--- src/rtl/cache_refill_ctrl.sv ---
// Cache refill controller: serves I/D misses over an AXI-like bus,
// writing back a dirty D victim before refilling the block beat by beat.
module cache_refill_ctrl #(
    parameter int unsigned ADDR_WIDTH  = 64,
    parameter int unsigned BLOCK_WIDTH = 512,
    parameter int unsigned BEAT_WIDTH  = 64
) (
    input  logic                   i_clk,
    input  logic                   i_rst_n,
    input  logic                   i_icache_hit,
    input  logic [ADDR_WIDTH-1:0]  i_read_addr_i,
    input  logic                   i_mem_access,
    input  logic                   i_dcache_hit,
    input  logic                   i_dcache_dirty,
    input  logic [ADDR_WIDTH-1:0]  i_read_addr_d,
    input  logic [ADDR_WIDTH-1:0]  i_addr_wb,
    input  logic [BLOCK_WIDTH-1:0] i_data_block,
    output logic [BLOCK_WIDTH-1:0] o_data_block,
    output logic                   o_instr_we,
    output logic                   o_dcache_we,
    output logic                   o_stall_i,
    output logic                   o_stall_d,
    output logic                   o_ar_valid,
    input  logic                   i_ar_ready,
    output logic [ADDR_WIDTH-1:0]  o_ar_addr,
    input  logic                   i_r_valid,
    input  logic [BEAT_WIDTH-1:0]  i_r_data,
    input  logic                   i_r_last,
    output logic                   o_aw_valid,
    input  logic                   i_aw_ready,
    output logic [ADDR_WIDTH-1:0]  o_aw_addr,
    output logic                   o_w_valid,
    output logic [BEAT_WIDTH-1:0]  o_w_data,
    output logic                   o_w_last,
    input  logic                   i_w_ready,
    input  logic                   i_b_valid,
    output logic                   o_proto_err
);

    localparam int unsigned BEATS = BLOCK_WIDTH / BEAT_WIDTH;
    localparam int unsigned CNT_W = $clog2(BEATS);
    localparam logic [CNT_W-1:0] LAST_BEAT = CNT_W'(BEATS - 1);
    localparam logic [ADDR_WIDTH-1:0] ALIGN_MASK = ~ADDR_WIDTH'(BLOCK_WIDTH / 8 - 1);

    typedef enum logic [2:0] {
        IDLE,
        WB_ADDR,
        WB_DATA,
        WB_RESP,
        RD_ADDR,
        RD_DATA,
        FILL
    } state_t;

    state_t                 state_q, state_d;
    logic                   serve_d_q, serve_d_d;
    logic [ADDR_WIDTH-1:0]  rd_addr_q, rd_addr_d;
    logic [ADDR_WIDTH-1:0]  wb_addr_q, wb_addr_d;
    logic [BLOCK_WIDTH-1:0] victim_q, victim_d;
    logic [CNT_W-1:0]       beat_q, beat_d;
    logic [BLOCK_WIDTH-1:0] block_q, block_d;
    logic                   proto_err_q, proto_err_d;

    logic i_miss;
    logic d_miss;
    logic is_last;

    always_ff @(posedge i_clk) begin
        if (!i_rst_n) begin
            state_q     <= IDLE;
            serve_d_q   <= 1'b0;
            rd_addr_q   <= '0;
            wb_addr_q   <= '0;
            victim_q    <= '0;
            beat_q      <= '0;
            block_q     <= '0;
            proto_err_q <= 1'b0;
        end else begin
            state_q     <= state_d;
            serve_d_q   <= serve_d_d;
            rd_addr_q   <= rd_addr_d;
            wb_addr_q   <= wb_addr_d;
            victim_q    <= victim_d;
            beat_q      <= beat_d;
            block_q     <= block_d;
            proto_err_q <= proto_err_d;
        end
    end

    always_comb begin
        i_miss      = !i_icache_hit;
        d_miss      = i_mem_access && !i_dcache_hit;
        is_last     = (beat_q == LAST_BEAT);
        state_d     = state_q;
        serve_d_d   = serve_d_q;
        rd_addr_d   = rd_addr_q;
        wb_addr_d   = wb_addr_q;
        victim_d    = victim_q;
        beat_d      = beat_q;
        block_d     = block_q;
        proto_err_d = proto_err_q;

        case (state_q)
            IDLE: begin
                // D wins a same-cycle tie; the I miss stays pending in IDLE.
                if (d_miss || i_miss) begin
                    serve_d_d = d_miss;
                    rd_addr_d = (d_miss ? i_read_addr_d : i_read_addr_i) & ALIGN_MASK;
                    wb_addr_d = i_addr_wb & ALIGN_MASK;
                    victim_d  = i_data_block;
                    beat_d    = '0;
                    state_d   = (d_miss && i_dcache_dirty) ? WB_ADDR : RD_ADDR;
                end
            end
            WB_ADDR: begin
                if (i_aw_ready) state_d = WB_DATA;
            end
            WB_DATA: begin
                if (i_w_ready) begin
                    if (is_last) begin
                        beat_d  = '0;
                        state_d = WB_RESP;
                    end else begin
                        beat_d = beat_q + CNT_W'(1);
                    end
                end
            end
            WB_RESP: begin
                if (i_b_valid) state_d = RD_ADDR;
            end
            RD_ADDR: begin
                if (i_ar_ready) begin
                    beat_d  = '0;
                    state_d = RD_DATA;
                end
            end
            RD_DATA: begin
                // The beat count ends the burst; a misplaced r_last is only flagged.
                if (i_r_valid) begin
                    block_d[32'(beat_q) * BEAT_WIDTH +: BEAT_WIDTH] = i_r_data;
                    if (i_r_last != is_last) proto_err_d = 1'b1;
                    if (is_last) begin
                        beat_d  = '0;
                        state_d = FILL;
                    end else begin
                        beat_d = beat_q + CNT_W'(1);
                    end
                end
            end
            FILL: begin
                state_d = IDLE;
            end
            default: begin
                state_d = IDLE;
            end
        endcase
    end

    always_comb begin
        o_data_block = block_q;
        o_proto_err  = proto_err_q;
        o_ar_valid   = (state_q == RD_ADDR);
        o_ar_addr    = rd_addr_q;
        o_aw_valid   = (state_q == WB_ADDR);
        o_aw_addr    = wb_addr_q;
        o_w_valid    = (state_q == WB_DATA);
        o_w_data     = victim_q[32'(beat_q) * BEAT_WIDTH +: BEAT_WIDTH];
        o_w_last     = (state_q == WB_DATA) && is_last;
        o_instr_we   = (state_q == FILL) && !serve_d_q;
        o_dcache_we  = (state_q == FILL) && serve_d_q;
        if (state_q == IDLE) begin
            o_stall_i = i_miss;
            o_stall_d = d_miss;
        end else begin
            o_stall_i = serve_d_q ? i_miss : (state_q != FILL);
            o_stall_d = serve_d_q;
        end
    end

endmodule

--- config.mk ---
export PLATFORM = ihp-sg13g2
export DESIGN_NAME = cache_refill_ctrl
export DESIGN_NICKNAME = d
export VERILOG_FILES = /design/src/rtl/cache_refill_ctrl.sv
export SDC_FILE = /design/constraint.sdc
export NUM_CORES = 2
export LEC_CHECK = 0
export ABC_CLOCK_PERIOD_IN_PS = 1500
export BUFFER_PORTS_ARGS = -buffer_cell sg13g2_buf_2
export CAP_MARGIN = 20
export CORE_MARGIN = 20
export CORE_UTILIZATION = 40
export DETAILED_ROUTE_END_ITERATION = 12
export PLACE_DENSITY_LB_ADDON = 0.08
export SKIP_LAST_GASP = 1
export SYNTH_ARGS = -nofsm -noshare
export SYNTH_HDL_FRONTEND = slang
export SYNTH_SLANG_ARGS = --single-unit
--- constraint.sdc ---
create_clock -name i_clk -period 1.5 [get_ports i_clk]
set_input_delay 0.225 -clock i_clk [delete_from_list [all_inputs] [get_ports i_clk]]
set_output_delay 0.225 -clock i_clk [all_outputs]
set_load 0.02 [all_outputs]
Word-level counts from Yosys, hierarchy flattened --
Index checks and enable logic that the tools add are counted.
Storage, ports and cells: bits in registers 1148, bits of input ports 780, word-level logic and storage cells 67
Operators by class: add/sub/neg operators 2, eq/ne operators 17, shifts and indexed selects 3, muxes and demuxes 21, reduce and logical (&&, ||, !) cells 16
Operator list (number):
- 512-bit bitwise mux | 1
- 64-bit by 34-bit variable shift with 512-bit output (first input constant) | 1
- 512-bit by 10-bit variable part select with 64-bit output | 1
- 64-bit by 34-bit variable part select with 512-bit output | 1
- 64-bit 2-to-1 mux | 1
- 3-bit 2-to-1 mux | 14
- 9-bit negation with 34-bit output | 1
- 3-bit one-hot mux with 6 select lines | 1
- 3-bit equality test (second input constant) | 4
- 3-bit one-hot mux with 4 select lines | 1
- 2-bit by 1-bit != test with 1-bit output (second input constant) | 4
- 2-bit != test (second input constant) | 4
- 8-bit AND reduction | 1
- 3-bit by 2-bit equality test with 1-bit output (second input constant) | 2
- 1-bit logical AND | 5
- 5-bit AND reduction | 1
- 2-bit AND reduction | 2
- 4-bit nonzero test | 1
- 3-bit by 1-bit adder with 3-bit output (second input constant) | 1
- 3-bit by 1-bit equality test with 1-bit output (second input constant) | 1
- 1-bit logical NOT | 3
- 3-bit logical NOT | 1
- 1-bit 2-to-1 mux | 3
- 3-bit != test (second input constant) | 1
- 3 further kinds | 3

Depth between registers and ports, before layout --
word-level depth 6, depth in mapped cells 11

Least setup slack after synthesis --
OpenSTA, ideal clock, no wires.
kind reg-to-output, from register beat_q[0], to output o_w_data[0], arrival 1055 ps, data required time 1275 ps, slack 220 ps, cell stages (with the launch flop) 7, path buffers 4, cells stage by stage dfrbpq_1 buf_2 buf_2 buf_2 buf_4 mux4_1 mux2_1
On the way: word-level cells in the longest chain between the ends 1
RTL lines:
- start, declared | RTL line 60 | logic [CNT_W-1:0] beat_q, beat_d;
- start signal, assigned | RTL line 84 | beat_q <= beat_d;
- 512-bit by 10-bit variable part select with 64-bit output | RTL line 167 | o_w_data = victim_q[32'(beat_q) * BEAT_WIDTH +: BEAT_WIDTH];
- end, declared | RTL line 33 | output logic [BEAT_WIDTH-1:0] o_w_data,
Every way passes these cells.

Final worst setup path --
from register beat_q[0], to output o_w_data[16]
The elaborated chain is that of the path after synthesis.

==> flow_summary.json <==
{
  "slowest_delay_ns": 0.22,
  "syn_avg_cell_area_um2": 20.6,
  "grt_antenna_before_repair": 6,
  "dr.first_iter.drc_count": 2843,
  "num_io_pins": 1493,
  "r2r-start": "state_q[0]",
  "synth_top_area_share_pct": 55.6,
  "taps": 0,
  "cts_inserted_buffers": 193,
  "synth_top_flop_cell": "dfrbpq_1",
  "cts_tree": "done",
  "insertion_delay_ns": 0.43,
  "ys_top_cells_by_count": "dfrbpq_1 (1148), mux2_1 (636), a21oi_1 (608)",
  "area.growth.synth_to_final_pct": 52.9,
  "p_per_area_mw_per_mm2": 672,
  "synth_cells": 4914,
  "leakagePower_uw": 7.48,
  "synth_seq_area_share_pct": 55.6,
  "initial_core_util_pct": 40.3,
  "r2r_setup_slack_ns": -0.10,
  "total_power_uw": 104000,
  "dieArea_mm2": 0.295,
  "synth_compound_area_share_pct": 9.44,
  "critPathCaptureType": "output pin",
  "synthXorXnorAreaFrac_pct": 0.0143,
  "synth_comb_area_leader": "multiplexers",
  "combPwrFrac_pct": 24.2,
  "p_int_uw": 82800,
  "detailed_place_hpwl_mm": 254,
  "ys_types": 33,
  "r2r-end": "o_data_block[245]",
  "track_usage_pct": 13.6,
  "crit_fanout": 8,
  "synthMuxAreaShare_pct": 16.2,
  "vias": 48100,
  "pwr-share-clk_pct": 29.2,
  "drv_fanout": 1,
  "max_slew_margin_pct": 89.5,
  "fp.coreArea_mm2": 0.251,
  "yosysTopAreaCell": "dfrbpq_1",
  "swShare_pct": 20.4,
  "synth.most_common_cell": "dfrbpq_1",
  "cts.sinks": 1148,
  "cts-root-buf": "buf_16",
  "maxCapViolCount": 0,
  "fin_crit_ns": 1.70,
  "cts.htree.levels": 5,
  "setup_viol": 319,
  "drcViolationCount": 0,
  "p_sw_uw": 21200,
  "hold_start": "i_rst_n",
  "die_x_um": 543,
  "drv_slew": 0,
  "r2r_cells": 12,
  "grt_max_degree": 17,
  "crit_slowest_cell": "mux4_1",
  "start_kind": "register",
  "ys_ff_latch": 1148,
  "rsz0062_at_grt": "yes",
  "vdd_drop_max_mv": 19.7,
  "run_status": "finished with violations",
  "cp_data_arrival_time_ns": 1.48,
  "violations": "max-fanout violations, negative setup slack",
  "holdWs_ns": 0.120,
  "path_clk_slew_ns": 0.02,
  "drt_wl_total_mm": 324,
  "crit_chain": "buf_8, buf_16, buf_2, buf_16, mux4_1, mux2_1, buf_8",
  "port_buffers": 1462,
  "synth_area_mm2": 0.101,
  "num_rows": 132,
  "yosys.area_share.simple_pct": 12.0,
  "holdPathStages": 3,
  "overflow": 0,
  "drive_gt1_share_pct": 30.4,
  "n_fill_cell": 12100,
  "grt_pass1_wl_mm": 445,
  "finalCritPeriodShare_pct": 114,
  "timing.fmax_ghz": 0.587,
  "ys_top_cells_by_area": "dfrbpq_1 (56%), mux2_1 (11%), a21oi_1 (5.5%)",
  "post_drt_wl_per_cell_um": 36.6,
  "grt_pass1_vias": 50800,
  "worstHoldEndpoint": "state_q[1]",
  "vias_per_cell": 5.43,
  "finalHoldViolCount": 0,
  "clockBufferDepth": 4,
  "ys_warn_count": 1,
  "drtAntennaViolNets": 0,
  "min_path_type": "in2reg",
  "seq_power_share_pct": 46.6,
  "gp_congestion": 0.650,
  "critical_path_class": "reg2out",
  "nets": 9626,
  "crit_required_ns": 1.27,
  "setup_ws_ns": -0.205,
  "dieHeight_um": 543,
  "first_pass_iters": 5,
  "worstMarginPinSlew_ns": 0.264,
  "finalClockSkew_ns": 0.00913
}
## cell families after synthesis
family | count (synthesis)
XOR/XNOR | 1
AO/OA/AOI/OAI | 1033
multiplexers | 764
flip-flops | 1148
buffers and inverters | 526
AND/OR/NAND/NOR | 1440
other | 2
## cell usage in the layout (no fill, tap or decap), drive strengths merged
cell type and instances:
nor2b 6, nand3b 1, mux2 636, dlygate4sd3 754
a22oi 2, or2 2, tiehi 1148, antennanp 1
nor3 7, and3 3, a21oi 638, and2 572
inv 9, a221oi 1, nand3 4, nor2 72
a21o 1, o21ai 391, mux4 128, nand2b 133
nand2 634, tielo 12, dfrbpq 1148, xnor2 1
and4 1, buf 2552, nand4 5
## state kept, by name (all words and copies together), names as in the netlist
signal and cells:
beat_q 3, o_ar_addr 58, o_aw_addr 58, o_data_block 512, o_proto_err 1, serve_d_q 1, state_q 3, victim_q 512
## how the worst max path moves through the flow
stage / startpoint / end / slack [ns] / depth (start not counted)
floorplan: beat_q[0] / o_w_data[0] / 0.22 / 6
global placement: state_q[2] / o_data_block[126] / -0.09 / 8
CTS: beat_q[0] / o_w_data[61] / -0.37 / 6
finish: beat_q[0] / o_w_data[16] / -0.20 / 7
global route: beat_q[0] / o_w_data[12] / -0.39 / 7
detailed placement: state_q[0] / o_data_block[256] / -0.27 / 11
## critical path: cells and delay by family (launching register included)
kind,cells,cell delay (ns)
buf+inv,5,0.45
flops,1,0.21
mux,2,0.37
## through the flow
step	utilization, %	instance area (um^2)	setup WS, ns	setup TNS, ns	instances
final	61.7	155000	-0.205	-20.51	8862
after global routing	61.7	155000	-0.395	-114.19	8862
after CTS	60.2	151000	-0.368	-31.57	8813
after detailed placement	49.8	125000	-0.268	-29.15	7802
after global placement	49.8	125000	-0.0890	-8.09	7796
after floorplan	-	110000	0.220	0	6072
## timing repair
action / CTS / global route
hold buffers: 754 / 0
gates resized for setup: 465 / 485
endpoints found under the hold margin: 1103 / 0
setup buffers: 49 / 61
pin swaps: 50 / 79
setup endpoints to repair: 367 / 653
## metal layers
layer / global-route usage (%) / vias to the layer above / routed length, um
Metal4: 0.480 / 38 / 8650
Metal5: 0.0353 / - / 475
Metal3: 25.2 / 1028 / 165000
Metal1: - / 24600 / -
Metal2: 28.7 / 22500 / 150000
## final cells by class
type                       count  area (um^2)  share of cell area (%)
antenna                        1         5.44                 0.00352
clock buffer                 209         9480                    6.13
clock inverter                 1         10.9                 0.00704
inverter                       8         50.8                  0.0328
multi-input combinational   3238        40000                    25.9
sequential                  1148        56200                    36.4
tie                         1160         8420                    5.44
timing repair buffer        3097        40500                    26.2
## power groups by stage
| stage | sequential [uW] | combinational, uW | clock [uW] |
|---|---|---|---|
| after global placement | 48700 | 20800 | 0 |
| final | 48400 | 25100 | 30400 |
| after detailed placement | 48800 | 20900 | 0 |
| after CTS | 48400 | 23400 | 30500 |
| after floorplan | 48600 | 15200 | 0 |
| after global routing | 48700 | 26600 | 31700 |
Power figures use the tool's default switching activity.
